Note: the PDK is modified. The flow below ran on IHP SG13G2 with a modified .lib file, in which the cells' delays, pin capacitances and power were randomly rescaled. The results are therefore not those of the original IHP SG13G2. The other PDK files (.lef, .gds, wire RC) are unchanged.

<file path="config.mk">
export PLATFORM = ihp-sg13g2
export DESIGN_NAME = prog_stream_loader
export DESIGN_NICKNAME = d
export VERILOG_FILES = /design/src/rtl/prog_stream_loader.sv
export SDC_FILE = /design/constraint.sdc
export NUM_CORES = 1
export LEC_CHECK = 0
export ABC_AREA = 1
export BUFFER_PORTS_ARGS = -buffer_cell sg13g2_buf_2
export CAP_MARGIN = 10
export CORE_MARGIN = 20
export CORE_UTILIZATION = 30
export CTS_BUF_LIST = sg13g2_buf_4 sg13g2_buf_8 sg13g2_buf_16
export DETAILED_ROUTE_END_ITERATION = 10
export LIB_FILES = /design/modified/sg13g2_stdcell_typ_1p20V_25C.lib
export SKIP_CTS_REPAIR_TIMING = 1
export SLEW_MARGIN = 20
export SYNTH_ARGS = -nofsm -noshare
export SYNTH_HDL_FRONTEND = slang
export SYNTH_SLANG_ARGS = --single-unit
</file>
<file path="constraint.sdc">
create_clock -name clk -period 2.19 [get_ports clk]
set_input_delay 0.3285 -clock clk [delete_from_list [all_inputs] [get_ports clk]]
set_output_delay 0.3285 -clock clk [all_outputs]
set_load 0.02 [all_outputs]
</file>
<file path="src/rtl/prog_stream_loader.sv">
// prog_stream_loader
//   Feeds the configuration chain. Config bytes arrive over a valid/ready
//   handshake and are shifted out LSB-first on prog_en/prog_in for exactly
//   CHAIN_LEN shift cycles. The bits displaced out of the chain (prog_out)
//   are folded into a CRC-8 readback signature.
//
// Ports
//   clk        : single clock, also the chain's prog_clk
//   rst        : asynchronous, active-high reset
//   start      : 1-cycle pulse, begins a load (honoured in IDLE or DONE)
//   abort      : level, cancels the load and returns to IDLE
//   byte_in    : config byte, bit 0 shifted first
//   byte_valid : byte_in valid
//   byte_ready : loader accepts byte_in this cycle
//   prog_en    : chain shift enable (registered)
//   prog_in    : chain serial data (registered)
//   prog_out   : chain serial output, sampled on every prog_en=1 cycle
//   busy       : loading (waiting for a byte or shifting)
//   done       : load complete, held until start, abort or rst
//   crc        : CRC-8 of the prog_out bits, valid when done=1
module prog_stream_loader #(
    parameter int          CHAIN_LEN = 128,
    parameter logic [7:0]  CRC_POLY  = 8'h07
) (
    input  logic       clk,
    input  logic       rst,
    input  logic       start,
    input  logic       abort,
    input  logic [7:0] byte_in,
    input  logic       byte_valid,
    output logic       byte_ready,
    output logic       prog_en,
    output logic       prog_in,
    input  logic       prog_out,
    output logic       busy,
    output logic       done,
    output logic [7:0] crc
);

    localparam int CNT_W = $clog2(CHAIN_LEN + 1);

    typedef enum logic [1:0] {
        S_IDLE,
        S_WAIT_BYTE,
        S_SHIFT,
        S_DONE
    } state_t;

    state_t           state, state_next;
    logic [7:0]       sreg;      // bits of the current byte still to shift
    logic [3:0]       nbits;     // bits left in the current byte, incl. the one on prog_in
    logic [CNT_W-1:0] bitcnt;    // bits shifted since start
    logic [7:0]       crc_q;

    logic             load;
    logic             shift;
    logic             clear;
    logic [CNT_W-1:0] cnt_inc;
    logic [CNT_W-1:0] load_cnt;
    logic [31:0]      remaining;
    logic [3:0]       nbits_load;
    logic             last_of_byte;
    logic             last_of_chain;
    logic             fb;
    logic [7:0]       crc_next;

    assign cnt_inc       = bitcnt + CNT_W'(1);
    assign last_of_byte  = (nbits == 4'd1);
    assign last_of_chain = (cnt_inc == CNT_W'(CHAIN_LEN));

    // A byte loaded back-to-back during SHIFT starts after the bit now on
    // prog_in, so its budget is measured from the incremented count.
    assign load_cnt   = (state == S_SHIFT) ? cnt_inc : bitcnt;
    assign remaining  = 32'(CHAIN_LEN) - 32'(load_cnt);
    assign nbits_load = (remaining >= 32'd8) ? 4'd8 : remaining[3:0];

    assign fb       = crc_q[7] ^ prog_out;
    assign crc_next = {crc_q[6:0], 1'b0} ^ (fb ? CRC_POLY : 8'h00);

    assign busy = (state == S_WAIT_BYTE) || (state == S_SHIFT);
    assign done = (state == S_DONE);
    assign crc  = crc_q;

    // NOTE: every signal assigned here gets a default first, so no path
    // leaves one unassigned and no latch is inferred.
    always_comb begin
        state_next = state;
        byte_ready = 1'b0;
        load       = 1'b0;
        shift      = 1'b0;
        clear      = 1'b0;
        // Abort wins over start and over a handshake; byte_ready is held low
        // so the feeder never believes a dropped byte was taken.
        if (abort) begin
            state_next = S_IDLE;
            clear      = 1'b1;
        end else begin
            unique case (state)
                S_IDLE, S_DONE: begin
                    if (start) begin
                        state_next = S_WAIT_BYTE;
                        clear      = 1'b1;
                    end
                end
                S_WAIT_BYTE: begin
                    byte_ready = 1'b1;
                    if (byte_valid) begin
                        load       = 1'b1;
                        state_next = S_SHIFT;
                    end
                end
                S_SHIFT: begin
                    shift = 1'b1;
                    if (last_of_chain) begin
                        state_next = S_DONE;
                    end else if (last_of_byte) begin
                        byte_ready = 1'b1;
                        if (byte_valid) begin
                            load = 1'b1;
                        end else begin
                            state_next = S_WAIT_BYTE;
                        end
                    end
                end
                default: state_next = S_IDLE;
            endcase
        end
    end

    // NOTE: sequential state uses non-blocking assignments only, so every
    // register samples pre-edge values regardless of statement order.
    always_ff @(posedge clk or posedge rst) begin
        if (rst) begin
            state   <= S_IDLE;
            prog_en <= 1'b0;
            prog_in <= 1'b0;
            sreg    <= 8'h00;
            nbits   <= 4'd0;
            bitcnt  <= '0;
            crc_q   <= 8'h00;
        end else begin
            state   <= state_next;
            prog_en <= (state_next == S_SHIFT);
            if (clear) begin
                bitcnt <= '0;
                crc_q  <= 8'h00;
            end
            if (shift) begin
                bitcnt <= cnt_inc;
                crc_q  <= crc_next;
                nbits  <= nbits - 4'd1;
                // prog_in holds when the byte runs out, so it never moves
                // while prog_en is dropping.
                if (!last_of_byte) begin
                    prog_in <= sreg[0];
                    sreg    <= {1'b0, sreg[7:1]};
                end
            end
            // Placed after the shift update so a back-to-back load overrides it.
            if (load) begin
                prog_in <= byte_in[0];
                sreg    <= {1'b0, byte_in[7:1]};
                nbits   <= nbits_load;
            end
        end
    end

endmodule

</file>
<file path="ihp-sg13g2_excerpts/config.mk">
# Some lines of ihp-sg13g2/config.mk
# A value set with ?= is a default, which the design's own settings replace.
export DONT_USE_CELLS += \
sg13g2_lgcp_1 \
sg13g2_sighold \
sg13g2_slgcp_1 \
sg13g2_dfrbp_2
export IO_PLACER_V ?= Metal2
export IO_PLACER_H ?= Metal3
export MIN_ROUTING_LAYER    ?= Metal2
export MAX_ROUTING_LAYER    ?= Metal5
</file>
<file path="ihp-sg13g2_excerpts/tech.lef">
# Some lines of ihp-sg13g2/lef/sg13g2_tech.lef
LAYER Metal2
  TYPE ROUTING ;
  DIRECTION VERTICAL ;
  PITCH 0.48 ;
  WIDTH 0.20 ;
END Metal2
LAYER Metal3
  TYPE ROUTING ;
  DIRECTION HORIZONTAL ;
  PITCH 0.42 ;
  WIDTH 0.20 ;
END Metal3
LAYER Metal4
  TYPE ROUTING ;
  DIRECTION VERTICAL ;
  PITCH 0.48 ;
  WIDTH 0.20 ;
END Metal4
LAYER Metal5
  TYPE ROUTING ;
  DIRECTION HORIZONTAL ;
  PITCH 0.42 ;
  WIDTH 0.20 ;
END Metal5
# Some lines of ihp-sg13g2/lef/sg13g2_stdcell.lef
SITE CoreSite
  CLASS CORE ;
  SIZE 0.48 BY 3.78 ;
END CoreSite
</file>
<file path="ihp-sg13g2_excerpts/setRC.tcl">
# Some lines of ihp-sg13g2/setRC.tcl
# kohm/um and pF/um, for estimates until the routed wires are extracted.
set_layer_rc -layer Metal2 -resistance 2.53519E-03 -capacitance 1.69121E-04
set_layer_rc -layer Metal3 -resistance 1.54329E-03 -capacitance 1.82832E-04
set_layer_rc -layer Metal4 -resistance 6.31424E-04 -capacitance 1.66454E-04
set_layer_rc -layer Metal5 -resistance 6.84051E-04 -capacitance 8.57431E-05
set_wire_rc -signal -resistance 2.07259E-03 -capacitance 1.73072E-04
set_wire_rc -clock -resistance 2.48603E-03 -capacitance 1.44812E-04
</file>
<file path="ihp-sg13g2_excerpts/modified/cells.lib">
/* Modified .lib (not the original IHP SG13G2 values) */
/* An excerpt, not the whole library; the values are the modified ones that the flow read. It holds,
   for a selection of cell families, the type with the most total area after synthesis of the first
   run. Some cells of the worst setup path after layout of the first run are included. Delay tables
   are given for some arcs of that path, cut to the rows and columns near its slews and loads.
   Further tables are examples, with their first few index points only. Other cells, attributes and
   tables are omitted. */
/* /design/modified/sg13g2_stdcell_typ_1p20V_25C.lib (modified) */
library (sg13g2_stdcell_typ_1p20V_25C) {
  delay_model : table_lookup;
  capacitive_load_unit (1,pf);
  leakage_power_unit : "1pW";
  time_unit : "1ns";
  voltage_unit : "1V";
  nom_voltage : 1.2;
  power_lut_template (POWER_7x7ds1) {
    variable_1 : input_transition_time;
    variable_2 : total_output_net_capacitance;
  }
  lu_table_template (TIMING_DELAY_7x7ds1) {
    variable_1 : input_net_transition;
    variable_2 : total_output_net_capacitance;
  }
  power_lut_template (passive_POWER_7x1ds1) {
    variable_1 : input_transition_time;
  }
  cell (sg13g2_a22oi_1) {
    area : 10.8486;
    cell_leakage_power : 266.621;
    pin (Y) {
      direction : "output";
      function : "!((A1*A2)+(B1*B2))";
      max_capacitance : 0.3;
      timing () {
        related_pin : "A1";
        timing_sense : negative_unate;
        timing_type : combinational;
        cell_rise (TIMING_DELAY_7x7ds1) {
          index_1 ("0.0186, 0.0966");
          index_2 ("0.001, 0.0234");
          values ( \
            "0.105988, 0.363678", \
            "0.160775, 0.428958" \
          );
        }
      }
    }
    pin (A1) {
      direction : "input";
      capacitance : 0.00297947;
    }
    pin (A2) {
      direction : "input";
      capacitance : 0.00297186;
    }
    pin (B1) {
      direction : "input";
      capacitance : 0.00291636;
    }
    pin (B2) {
      direction : "input";
      capacitance : 0.00289477;
    }
  }
  cell (sg13g2_buf_1) {
    area : 7.2576;
    cell_leakage_power : 233.872;
    pin (X) {
      direction : "output";
      function : "A";
      max_capacitance : 0.3;
    }
    pin (A) {
      direction : "input";
      capacitance : 0.00271607;
    }
  }
  cell (sg13g2_buf_2) {
    area : 9.072;
    pin (X) {
      direction : "output";
      function : "A";
      max_capacitance : 0.6;
      timing () {
        related_pin : "A";
        timing_sense : positive_unate;
        timing_type : combinational;
        cell_fall (TIMING_DELAY_7x7ds1) {
          index_1 ("0.0186, 0.0966");
          index_2 ("0.001, 0.0468, 0.078");
          values ( \
            "0.0689839, 0.138502, 0.178208", \
            "0.109981, 0.180968, 0.22077" \
          );
        }
      }
    }
    pin (A) {
      direction : "input";
      capacitance : 0.00314311;
    }
  }
  cell (sg13g2_dfrbpq_1) {
    area : 48.9888;
    cell_leakage_power : 929.139;
    pin (Q) {
      direction : "output";
      function : "IQ";
      max_capacitance : 0.3;
      timing () {
        related_pin : "CLK";
        timing_sense : non_unate;
        timing_type : rising_edge;
        cell_rise (TIMING_DELAY_7x7ds1) {
          index_1 ("0.0186, 0.0966, 0.174");
          index_2 ("0.001, 0.0234");
          values ( \
            "0.257915, 0.365567", \
            "0.319907, 0.428508", \
            "0.362261, 0.470662" \
          );
        }
      }
    }
    pin (CLK) {
      direction : "input";
      capacitance : 0.00243732;
      internal_power () {
        rise_power (passive_POWER_7x1ds1) {
          index_1 ("0.0186, 0.0966, 0.174");
          values ( \
            "0.0124829, 0.0120464, 0.0120762" \
          );
        }
      }
    }
    pin (D) {
      direction : "input";
      capacitance : 0.00124927;
    }
    pin (RESET_B) {
      direction : "input";
      capacitance : 0.00447626;
    }
    ff (IQ,IQN) {
      clear : "RESET_B'";
      clocked_on : "CLK";
      next_state : "D";
    }
  }
  cell (sg13g2_inv_1) {
    area : 5.4432;
    cell_leakage_power : 89.4645;
    pin (Y) {
      direction : "output";
      function : "!(A)";
      max_capacitance : 0.3;
      timing () {
        related_pin : "A";
        timing_sense : negative_unate;
        timing_type : combinational;
        cell_rise (TIMING_DELAY_7x7ds1) {
          index_1 ("0.0186, 0.0966");
          index_2 ("0.001, 0.0234");
          values ( \
            "0.0226212, 0.0933866", \
            "0.0438167, 0.140117" \
          );
        }
      }
    }
    pin (A) {
      direction : "input";
      capacitance : 0.00375636;
    }
  }
  cell (sg13g2_nand2_1) {
    area : 7.2576;
    cell_leakage_power : 175.49;
    pin (Y) {
      direction : "output";
      function : "!(A*B)";
      max_capacitance : 0.3;
      timing () {
        related_pin : "A";
        timing_sense : negative_unate;
        timing_type : combinational;
        cell_fall (TIMING_DELAY_7x7ds1) {
          index_1 ("0.0186, 0.0966, 0.174");
          index_2 ("0.001, 0.0234");
          values ( \
            "0.0340687, 0.14028", \
            "0.0598123, 0.187127", \
            "0.0743232, 0.227354" \
          );
        }
      }
      internal_power () {
        related_pin : "B";
        rise_power (POWER_7x7ds1) {
          index_1 ("0.0186, 0.0966");
          index_2 ("0.001, 0.0234, 0.039");
          values ( \
            "0.00159206, 0.00171248, 0.00169234", \
            "0.00146756, 0.00160138, 0.00160562" \
          );
        }
      }
    }
    pin (A) {
      direction : "input";
      capacitance : 0.00251076;
    }
    pin (B) {
      direction : "input";
      capacitance : 0.00259096;
    }
  }
  cell (sg13g2_nand2_2) {
    area : 10.8864;
    pin (Y) {
      direction : "output";
      function : "!(A*B)";
      max_capacitance : 0.6;
      timing () {
        related_pin : "A";
        timing_sense : negative_unate;
        timing_type : combinational;
        cell_rise (TIMING_DELAY_7x7ds1) {
          index_1 ("0.174, 0.3294");
          index_2 ("0.001, 0.0468");
          values ( \
            "0.0541539, 0.184148", \
            "0.0662812, 0.243344" \
          );
        }
        cell_fall (TIMING_DELAY_7x7ds1) {
          index_1 ("0.0186, 0.0966, 0.174");
          index_2 ("0.001, 0.0468, 0.078");
          values ( \
            "0.0313677, 0.14519, 0.220333", \
            "0.0549905, 0.19197, 0.268026", \
            "0.0683191, 0.232603, 0.313324" \
          );
        }
      }
    }
    pin (A) {
      direction : "input";
      capacitance : 0.00486471;
    }
    pin (B) {
      direction : "input";
      capacitance : 0.00497042;
    }
  }
  cell (sg13g2_nor2_1) {
    area : 7.2576;
    cell_leakage_power : 147.604;
    pin (Y) {
      direction : "output";
      function : "!(A+B)";
      max_capacitance : 0.3;
    }
    pin (A) {
      direction : "input";
      capacitance : 0.00294946;
    }
    pin (B) {
      direction : "input";
      capacitance : 0.00283149;
    }
  }
  cell (sg13g2_nor3_1) {
    area : 9.072;
    pin (Y) {
      direction : "output";
      function : "!(A+B+C)";
      max_capacitance : 0.3;
      timing () {
        related_pin : "C";
        timing_sense : negative_unate;
        timing_type : combinational;
        cell_rise (TIMING_DELAY_7x7ds1) {
          index_1 ("0.0186, 0.0966, 0.174");
          index_2 ("0.001, 0.0234");
          values ( \
            "0.0654143, 0.304525", \
            "0.0951143, 0.339531", \
            "0.114713, 0.37562" \
          );
        }
      }
    }
    pin (A) {
      direction : "input";
      capacitance : 0.00292065;
    }
    pin (B) {
      direction : "input";
      capacitance : 0.00293159;
    }
    pin (C) {
      direction : "input";
      capacitance : 0.0028118;
    }
  }
  cell (sg13g2_o21ai_1) {
    area : 9.072;
    cell_leakage_power : 201.358;
    pin (Y) {
      direction : "output";
      function : "!((A1+A2)*B1)";
      max_capacitance : 0.3;
      timing () {
        related_pin : "A1";
        timing_sense : negative_unate;
        timing_type : combinational;
        cell_rise (TIMING_DELAY_7x7ds1) {
          index_1 ("0.0186, 0.0966");
          index_2 ("0.001, 0.0234");
          values ( \
            "0.0775361, 0.259407", \
            "0.110604, 0.296997" \
          );
        }
      }
      internal_power () {
        related_pin : "B1";
        rise_power (POWER_7x7ds1) {
          index_1 ("0.0186, 0.0966");
          index_2 ("0.001, 0.0234");
          values ( \
            "0.00148448, 0.00193465", \
            "0.00135005, 0.00172776" \
          );
        }
      }
    }
    pin (A1) {
      direction : "input";
      capacitance : 0.00320297;
    }
    pin (A2) {
      direction : "input";
      capacitance : 0.00317357;
    }
    pin (B1) {
      direction : "input";
      capacitance : 0.00304915;
    }
  }
  cell (sg13g2_xnor2_1) {
    area : 14.5152;
    cell_leakage_power : 459.65;
    pin (Y) {
      direction : "output";
      function : "!(A^B)";
      max_capacitance : 0.3;
      timing () {
        related_pin : "A";
        timing_sense : non_unate;
        timing_type : combinational;
        cell_rise (TIMING_DELAY_7x7ds1) {
          index_1 ("0.0186, 0.0966, 0.174");
          index_2 ("0.001, 0.0234, 0.039");
          values ( \
            "0.0609236, 0.208785, 0.309509", \
            "0.0917703, 0.244813, 0.345944", \
            "0.110933, 0.275931, 0.377936" \
          );
        }
      }
    }
    pin (A) {
      direction : "input";
      capacitance : 0.00477852;
    }
    pin (B) {
      direction : "input";
      capacitance : 0.00432506;
    }
  }
}
</file>
Results with the modified .lib:
**Word-level counts from Yosys, hierarchy flattened**

Index checks and enable logic that the tools add are counted.

- Bitwise logic cells: 2
- Reductions and logical operators: 6
- Multiply operators: 0
- $add $sub $neg: 3
- Order comparisons: 1
- Shifts and indexed selects: 0
- Divide/modulo/power cells: 0
- Equal/unequal tests: 7
- Mux-type cells: 35

Operators with widths:

| kind | count |
|---|---|
| 8-bit two-way mux | 7 |
| 32-bit by 4-bit >= comparator with 1-bit output, second input constant | 1 |
| 1-bit two-way mux | 15 |
| 2-bit two-way mux | 6 |
| 4-bit two-way mux | 3 |
| 8-bit by 8-bit subtractor with 9-bit output, first input constant | 1 |
| 8-bit by 1-bit adder with 8-bit output, second input constant | 1 |
| 8-bit == test, second input constant | 1 |
| 8-bit by 3-bit XOR with 8-bit output | 1 |
| 2-bit == test, second input constant | 3 |
| 2-bit case mux with 3 select lines | 1 |
| 4-bit by 1-bit == test with 1-bit output, second input constant | 1 |
| 1-bit case mux with 2 select lines | 2 |
| 2-bit nonzero test | 2 |
| 4-bit by 1-bit subtractor with 4-bit output, second input constant | 1 |
| 3-bit two-way mux | 1 |
| 2-bit by 1-bit == test with 1-bit output, second input constant | 1 |
| 2-bit zero test | 1 |
| 2-bit != test, second input constant | 1 |
| 2-bit AND reduction | 1 |
| 2-bit OR reduction | 1 |
| 1-bit logical OR | 1 |
| 1-bit XOR | 1 |

- Input bits: 14
- Output and inout port bits: 13
- Memory bits (read-only): 0
- Bits in registers: 32
- Bits in latches: 0
- Bits in writable memories: 0
- Memories: 0

**Depth between registers and ports, before layout**

Gate-level depths: netlist of the first run.

- Word-level depth: 7
- Depth in mapped cells: 13
- Mapped depth without buffers: 13

**Worst setup path after synthesis of the first run**

No wires, ideal clock.

- Kind: flip-flop to flip-flop
- Start point: reg state[0]
- End point: reg prog_in
- Period minus slack after synthesis: 1.587 ns
- Data arrival time: 1.377 ns
- Slack: 0.603 ns
- Path buffers: 0
- Required time: 1.980 ns
- Stages on the path, launching flop included: 13
- Cells stage by stage: dfrbpq_1 > inv_2 > nand2_2 > nor2_2 > inv_4 > nor2_2 > nand2_2 > nand2_2 > nand2_2 > nand2_2 > inv_2 > nand2_1 > nand3_1

- Cells in the longest elaborated chain, start to end: 5
- Elaborated cells on any way between the ends: 10
- Those cells by class: eq/ne: 3; mux: 5; reduce/logical: 2

RTL lines:

| item | RTL line | text |
|---|---|---|
| from (decl) | 49 | `state_t state, state_next;` |
| from (signal assigned) | 142 | `state <= state_next;` |
| 2-bit == test or 2-bit by 1-bit == test with 1-bit output (tied branches) | 98 | `unique case (state)` |
| 1-bit case mux with 2 select lines or 1-bit two-way mux (tied branches) | 98 |  |
| 1-bit two-way mux | 94 | `if (abort) begin` |
| 2-bit != test (no line) or 2-bit nonzero test (tied branches) | -- |  |
| 2-bit AND reduction (no line) | -- |  |
| to (signal assigned) | 155 | `prog_in <= sreg[0];` |
| to (signal assigned) | 161 | `prog_in <= byte_in[0];` |
| to (decl) | 33 | `output logic prog_in,` |

Parallel ways exist; a longest one is shown, timed or not.
A chain may end at the register's enable or synchronous reset.

**Worst setup path after layout of the first run**

- Start point: reg bitcnt[0]
- End point: out byte_ready

- Cells in the longest elaborated chain, start to end: 5

RTL lines:

| item | RTL line | text |
|---|---|---|
| from (decl) | 52 | `logic [CNT_W-1:0] bitcnt;` |
| from (signal assigned) | 149 | `bitcnt <= cnt_inc;` |
| 8-bit by 1-bit adder with 8-bit output | 67 | `assign cnt_inc = bitcnt + CNT_W'(1);` |
| 8-bit == test | 69 | `assign last_of_chain = (cnt_inc == CNT_W'(CHAIN_LEN));` |
| 1-bit two-way mux | 114 | `if (last_of_chain) begin` |
| 1-bit case mux with 2 select lines | 98 |  |
| 1-bit two-way mux | 94 |  |
| to (decl) | 31 | `output logic byte_ready,` |

No other way between the ends.

**Use of the excerpt's cells after synthesis of the first run**

Instances and area:

| library cell | count | area (sq um) |
|---|---|---|
| dfrbpq_1 | 31 | 1518.7 |
| nand2_1 | 65 | 471.7 |
| o21ai_1 | 24 | 217.7 |
| inv_1 | 31 | 168.7 |
| xnor2_1 | 8 | 116.1 |
| nand2_2 | 6 | 65.3 |
| nor2_1 | 8 | 58.1 |
| nor3_1 | 2 | 18.1 |
| buf_1 | 2 | 14.5 |
| a22oi_1 | 1 | 10.8 |
| other types (11) | 38 | 373.8 |
| all cells | 216 | 3033.6 |

**Worst setup path after layout of the first run, arc by arc**

Extracted parasitics: loads include the wires, and delays are computed at the effective capacitance, not at the whole load.

- Kind: flip-flop to output port
- Launch clock arrival: 0.2628 ns

Arcs:

| library cell | pins | edge in and out | input wire delay (ns) | input transition (ns) | load (pF) | cell delay (ns) |
|---|---|---|---|---|---|---|
| dfrbpq_1 | CLK -> Q | rise -> rise | 0.0000 | 0.0427 | 0.0156 | 0.3474 |
| nand2_1 | A -> Y | rise -> fall | 0.0000 | 0.1180 | 0.0208 | 0.1828 |
| nor3_1 | C -> Y | fall -> rise | 0.0002 | 0.1616 | 0.0118 | 0.2355 |
| nand4_1 | A -> Y | rise -> fall | 0.0000 | 0.2353 | 0.0118 | 0.2432 |
| nand2_2 | A -> Y | fall -> rise | 0.0002 | 0.2094 | 0.0057 | 0.0715 |
| nand2_2 | A -> Y | rise -> fall | 0.0000 | 0.0603 | 0.0197 | 0.0954 |
| buf_2 | A -> X | fall -> fall | 0.0001 | 0.0853 | 0.0255 | 0.1414 |

- Data arrival time: 1.5814 ns
- Required time: 1.8615 ns
- Slack: 0.2801 ns

Results with the modified .lib:
==> results of run 1 <==
## per-layer routing
| metal | routed length [um] | global-route usage (%) |
|---|---|---|
| Metal3 | 2470 | 6.66 |
| Metal5 | 19 | 0 |
| Metal4 | 102 | 0 |
| Metal2 | 2980 | 10.1 |
## through the flow
| stage | utilization, % | area, um^2 |
|---|---|---|
| 3_3_place_gp | 35.0 | 3320 |
| 3_5_place_dp | 35.0 | 3320 |
| 5_1_grt | 36.5 | 3460 |
| 6_report | 36.5 | 3460 |
| 2_1_floorplan | - | 3030 |
| 4_1_cts | 36.5 | 3460 |
## synthesized netlist by cell type (3+ instances only)
cell,number
sg13g2_inv_1,31
sg13g2_nor2_1,8
sg13g2_nand4_1,5
sg13g2_inv_2,3
sg13g2_xnor2_1,8
sg13g2_o21ai_1,24
sg13g2_nand2_1,65
sg13g2_dfrbpq_1,31
sg13g2_nand3_1,17
sg13g2_nand2_2,6
## area by class of cell
type | instances | share of cell area (%)
clock buffers | 9 | 3.78
flip-flops and latches | 31 | 43.9
clock inverters | 1 | 0.157
repair buffers | 35 | 8.71
inverters | 36 | 6.14
multi-input cells | 147 | 37.3
## cells by family (layout without fill, tap and decap cells)
kind of cell | Yosys count | in the layout | share of synthesized area [%]
AO/OA/AOI/OAI | 26 | 26 | 7.83
buffers and inverters | 38 | 81 | 7.48
flip-flops | 31 | 31 | 50.1
XOR/XNOR | 10 | 10 | 4.78
AND/OR/NAND/NOR | 111 | 111 | 29.8
## worst max-delay path, stage by stage, from the launching register on
cell	delay, ns
sg13g2_dfrbpq_1	0.35
sg13g2_nand2_1	0.18
sg13g2_nor3_1	0.24
sg13g2_nand4_1	0.24
sg13g2_nand2_2	0.07
sg13g2_nand2_2	0.10
sg13g2_buf_2	0.14
## flip-flops by register name, summed over array words and instances (netlist names)
register,cells
bitcnt,8
crc,8
nbits,4
prog_en,1
prog_in,1
sreg,7
state,2
## path summary, 6_finish.rpt
| kind | from | endpoint | slack, ns |
|---|---|---|---|
| hold / removal | byte_in[7] | sreg[6] | 0.27 |
| hold reg to reg | sreg[6] | sreg[6] | 0.47 |
| min in group asynchronous | rst | crc[0] | 0.51 |
| max in group asynchronous | rst | sreg[3] | 1.32 |
| setup reg to reg | bitcnt[0] | sreg[5] | 0.30 |
| setup / recovery | bitcnt[0] | byte_ready | 0.28 |
## power by group
group	internal, mW	switching (mW)
sequential	1.02	0.0376
clock	0.138	0.130
combinational	0.0770	0.113
total	1.24	0.281
## cells in the final DEF, fill, tap and decap left out
cell type / n
sg13g2_nand2_1: 65
sg13g2_inv_1: 32
sg13g2_dfrbpq_1: 31
sg13g2_buf_2: 26
sg13g2_o21ai_1: 24
sg13g2_nand3_1: 17
sg13g2_buf_4: 9
sg13g2_buf_1: 9
sg13g2_nor2_1: 8
sg13g2_xnor2_1: 8
sg13g2_nand2_2: 6
sg13g2_nand4_1: 5
sg13g2_inv_2: 3
sg13g2_nor3_1: 2
sg13g2_nor2b_1: 2
sg13g2_nor2_2: 2
sg13g2_inv_4: 2
sg13g2_nor4_1: 2
sg13g2_xor2_1: 2
sg13g2_nand3b_1: 1
sg13g2_a22oi_1: 1
sg13g2_nand2b_1: 1
sg13g2_a21oi_1: 1
==> impl_summary.log, run 1 <==
[metrics] outcome: finished clean
[metrics] shortest clock period the worst path allows after layout: 1.91 ns
[metrics] residual antenna-violating net count after detailed routing: 0
[metrics] Port Buffer Count: 26
[metrics] n_diodes: 0
[metrics] die area: around 20,000 um^2
[metrics] kind of critical path: flip-flop to primary output
[metrics] routed via count: 1,443
[metrics] leakage power total: 595 nW
[metrics] GP Congestion: 0.491
[metrics] Synthesis Warnings: 1
[metrics] worst slack after detailed placement: 0.326 ns
[metrics] Worst setup SP type: flip-flop
[metrics] router iterations before antenna repair: 4
[metrics] clock tree buffer depth: 2
[metrics] final clock period utilization by the worst path: between 80 and 90%
[metrics] tightest slew margin relative to the limit: 89.7%
[metrics] detail-routed via count per cell: roughly 5.6
[metrics] Tap Cells: 0
[metrics] slack of the critical path: 0.280 ns
[metrics] layout cell share with drive strength beyond 1: 18.5%
[metrics] CTS buffer count: 9
[metrics] antenna violations before repair: 0
[metrics] floorplan row count: 25
[metrics] peak ir drop on the vdd network: 0.00309 V
[metrics] Post-Route Skew: 0.00734 ns
[metrics] syn nets: 230
[metrics] global-route wire length before repair: 8780 um
[metrics] clock latency reported for the late side of the worst-skew pair: 0.27 ns
[metrics] Most used DFF post-synth: sg13g2_dfrbpq_1
[metrics] Clock H-tree levels: 3
[metrics] Net count, final: 274
[metrics] kind of capture point of the worst setup path: primary output
[metrics] Min-Delay Path Depth: 3
[metrics] Routed wire per std cell: 21.5 um
[metrics] Die Y: 141 um
[metrics] max cap viols: 0
[metrics] core outline area: between 9000 and 10,000 um^2
[metrics] area grow syn2layout: 13.9%
[metrics] post-synth cell types: 21
[metrics] PnR Total Power: 1.52 mW
[metrics] Crit path arrival time: 1.58 ns
[metrics] type of the tightest min-delay check: input port to flip-flop
[metrics] maximum clock rate: ~520 MHz
[metrics] x dimension of the die: 141 um
[metrics] number of placed instances, taps included: 249
[metrics] register bit count reported by yosys: 31
[metrics] number of max-fanout violations in the final report: 0
[metrics] peak fanout along the critical path: 5
[metrics] detailed router's first-iteration violation count: 71
[metrics] number of placed I/O pins: 27
[metrics] Slew Viols, Final: 0
[metrics] area share of the largest cell type after synthesis: 50.1%
[metrics] main area contributors after synthesis: sg13g2_dfrbpq_1 50%, sg13g2_nand2_1 16%, sg13g2_o21ai_1 7.2%
[metrics] sum of negative setup slack: 0 ns
[metrics] number of setup violations in the final report: 0
[metrics] effective utilization at floorplan: 32.0%
[metrics] GR Util All Layers: 4.08%
[metrics] maximum number of pins on one net before global-route repair: 9
[metrics] buffer cell driving the clock tree root: sg13g2_buf_4
[metrics] Remaining DRCs: 0
[metrics] area taken by flip-flops and latches: 1520 um^2
[metrics] fillcell total: 636
[metrics] area of the multi-input gates: around 1300 um^2
[metrics] filler-free cell count of the finished design: 259
[metrics] detailed-route wire length: 5570 um
[metrics] mapped cell area: approximately 3000 um^2
[metrics] Synth Area per Inst: about 14 um^2
[metrics] Final Hold Slack: 0.271 ns
[metrics] final hold violation count: 0
[metrics] leading area contributor after synthesis: sg13g2_dfrbpq_1
[metrics] Reg clk slew, reported paths: 0.05 ns
[metrics] via count of the first global-routing pass: 1,478
[metrics] global route overflow: 0
[metrics] CTS sink cnt: 31
[metrics] worst-case reg-to-reg path depth: 10
[metrics] ratio of total power to cell area: 439 nW/um^2
[metrics] Tightest Pin Transition: 0.259 ns
[metrics] RSZ-0062 raised after global routing: no
[metrics] CTS tree: built
[metrics] required time at the endpoint of the critical path: 1.86 ns
[metrics] portion of the post-synthesis area used by sequential elements: about half
[metrics] DP HPWL: 4340 um
[metrics] number of instances in the synthesized netlist: around 220
Power figures use the tool's default switching activity.
==> run 2, diff against run 1 <==
CORE_ASPECT_RATIO = 0.9   (was unset)
CORE_MARGIN = unset   (was 20)
Results with the modified .lib:
==> run 2 against run 1 <==
Net effect: die area is 6.9% lower; largest power group unchanged; routed wire length is 5.8% lower; cell count is 0.39% higher; sequential power hardly changed; design area is 0.21% higher; critical path depth stayed put; clock skew is 0.0028 ns lower; critical endpoint unchanged; largest cell class unchanged; hold slack better by 0.017 ns.
==> impl_summary.log, run 2 (synthesized netlist as in run 1, its figures left out) <==
[metrics] outcome: finished clean
[metrics] buffer cell driving the clock tree root: sg13g2_buf_4
[metrics] Port Buffer Count: 26 (unchanged)
[metrics] leakage power total: 601 nW (+1.0%)
[metrics] antenna violations before repair: 0 (unchanged)
[metrics] effective utilization at floorplan: 31.7% (-0.33 points)
[metrics] Tightest Pin Transition: 0.281 ns (+0.0226 ns)
[metrics] sum of negative setup slack: 0 ns (unchanged)
[metrics] Net count, final: 275 (+0.36%)
[metrics] Min-Delay Path Depth: 2 (-1)
[metrics] Routed wire per std cell: 20.2 um (-6.1%)
[metrics] Tap Cells: 0 (unchanged)
[metrics] residual antenna-violating net count after detailed routing: 0 (unchanged)
[metrics] Die Y: 130 um (-7.2%)
[metrics] peak ir drop on the vdd network: 0.00219 V (-29%)
[metrics] router iterations before antenna repair: 4 (unchanged)
[metrics] CTS tree: built
[metrics] worst-case reg-to-reg path depth: 10 (unchanged)
[metrics] ratio of total power to cell area: 437 nW/um^2 (-0.45%)
[metrics] Post-Route Skew: 0.00455 ns (-0.00279 ns)
[metrics] CTS buffer count: 9 (unchanged)
[metrics] detailed-route wire length: 5250 um (-5.8%)
[metrics] layout cell share with drive strength beyond 1: 18.5% (-0.071 points)
[metrics] clock tree buffer depth: 2 (unchanged)
[metrics] Reg clk slew, reported paths: 0.04 ns (about the same)
[metrics] core outline area: 9580 um^2 (+1.1%)
[metrics] Worst Hold Endpoint: bitcnt[4]
[metrics] startpoint of the worst hold path: abort
[metrics] kind of critical path: flip-flop to primary output
[metrics] Remaining DRCs: 0 (unchanged)
[metrics] routed via count: 1,416 (-1.9%)
[metrics] r2r endpoint: sreg[0]
[metrics] peak fanout along the critical path: 5 (unchanged)
[metrics] cell area after placement: 3330 um^2 (+0.22%)
[metrics] Worst setup SP type: flip-flop
[metrics] via count of the first global-routing pass: 1,570 (+6.2%)
[metrics] n_diodes: 0 (unchanged)
[metrics] r2r startpoint: bitcnt[0]
[metrics] number of max-fanout violations in the final report: 0 (unchanged)
[metrics] type of the tightest min-delay check: input port to flip-flop
[metrics] kind of capture point of the worst setup path: primary output
[metrics] maximum number of pins on one net before global-route repair: 9 (unchanged)
[metrics] floorplan row count: 24 (-4.0%)
[metrics] Slew Viols, Final: 0 (unchanged)
[metrics] number of setup violations in the final report: 0 (unchanged)
[metrics] die area: 18,400 um^2 (-6.9%)
[metrics] worst reg-to-reg setup slack: 0.31 ns (about the same)
[metrics] Crit path arrival time: 1.58 ns (about the same)
[metrics] global route overflow: 0 (unchanged)
[metrics] core occupancy in the finished layout: 36.2% (-0.30 points)
[metrics] GP Congestion: 0.478 (-2.7%)
[metrics] clock latency reported for the late side of the worst-skew pair: 0.26 ns (about the same)
[metrics] slack of the critical path: 0.282 ns (+0.00182 ns)
[metrics] final hold violation count: 0 (unchanged)
[metrics] detailed router's first-iteration violation count: 100 (+41%)
[metrics] DP HPWL: 4130 um (-4.7%)
[metrics] leading cell type in the layout, fill and taps excluded: sg13g2_nand2_1
[metrics] highest-count cells in the layout ignoring fill and taps: 65 x sg13g2_nand2_1, 32 x sg13g2_inv_1, 31 x sg13g2_dfrbpq_1
[metrics] x dimension of the die: 141 um (+0.31%)
[metrics] final clock period utilization by the worst path: 87.1% (about the same)
[metrics] worst slack after detailed placement: 0.324 ns (-0.00198 ns)
[metrics] area grow syn2layout: 14.2%
[metrics] required time at the endpoint of the critical path: 1.86 ns (about the same)
[metrics] number of placed I/O pins: 27 (unchanged)
[metrics] Clock H-tree levels: 3 (unchanged)
[metrics] global-route wire length before repair: 8700 um (-0.91%)
[metrics] max cap viols: 0 (unchanged)
[metrics] tightest slew margin relative to the limit: 88.8% (-0.90 points)
[metrics] detail-routed via count per cell: 5.45 (-2.2%)
[metrics] GR Util All Layers: 4.18% (+0.097 points)
[metrics] RSZ-0062 raised after global routing: no
[metrics] shortest clock period the worst path allows after layout: 1.91 ns (-0.00183 ns)
[metrics] cell area after layout: 3460 um^2 (+0.21%)
[metrics] CTS sink cnt: 31 (unchanged)
[metrics] Final Hold Slack: 0.288 ns (+0.0175 ns)
[metrics] maximum clock rate: 524 MHz (about the same)
## run 2: cell types whose count changed in the layout (fill, tap and decap cells not counted), sizes merged
cell  change
buf       +1
## run 2: per-layer routing
| metal | routed length [um] | global-route usage, % | vias to the layer above | part of all wire [%] |
|---|---|---|---|---|
| Metal5 | 0 | 0 | - | 0 |
| Metal4 | 84 | 0.148 | 0 | 1.6 |
| Metal3 | 2360 | 7.01 | 10 | 45 |
| Metal2 | 2800 | 9.85 | 604 | 53 |
| Metal1 | - | - | 802 | - |
## run 2: area by class of cell
type / instances / area [um^2]
Fill cell: 644 / 6120
Sequential cell: 31 / 1520
Multi-Input combinational cell: 147 / 1290
Timing Repair Buffer: 36 / 308
Inverter: 36 / 212
Clock buffer: 9 / 131
Clock inverter: 1 / 5.44
## run 2: power breakdown
group          switching (mW)  internal (mW)  total, mW
logic                   0.113         0.0770      0.191
registers              0.0359           1.02       1.06
clock network           0.128          0.138      0.266
## run 2: worst max path at each step
stage	startpoint	end	cells after the start	slack, ns
after floorplan	state[0]	prog_in	12	0.60
after global placement	state[0]	sreg[6]	12	0.45
after detailed placement	bitcnt[0]	sreg[0]	10	0.32
after CTS	bitcnt[0]	byte_ready	6	0.29
after global routing	bitcnt[0]	byte_ready	6	0.12
final	bitcnt[0]	byte_ready	6	0.28
## run 2: stage by stage
step                power, mW  std cells
finish                   1.51        260
global route             1.59        260
CTS                      1.53        260
detailed placement       1.26        250
global placement         1.26        250
floorplan                1.20        216
## run 2: worst max-delay path, stage by stage, from the launching register on
cell	delay, ns
sg13g2_dfrbpq_1	0.36
sg13g2_nand2_1	0.18
sg13g2_nor3_1	0.24
sg13g2_nand4_1	0.24
sg13g2_nand2_2	0.07
sg13g2_nand2_2	0.09
sg13g2_buf_2	0.14
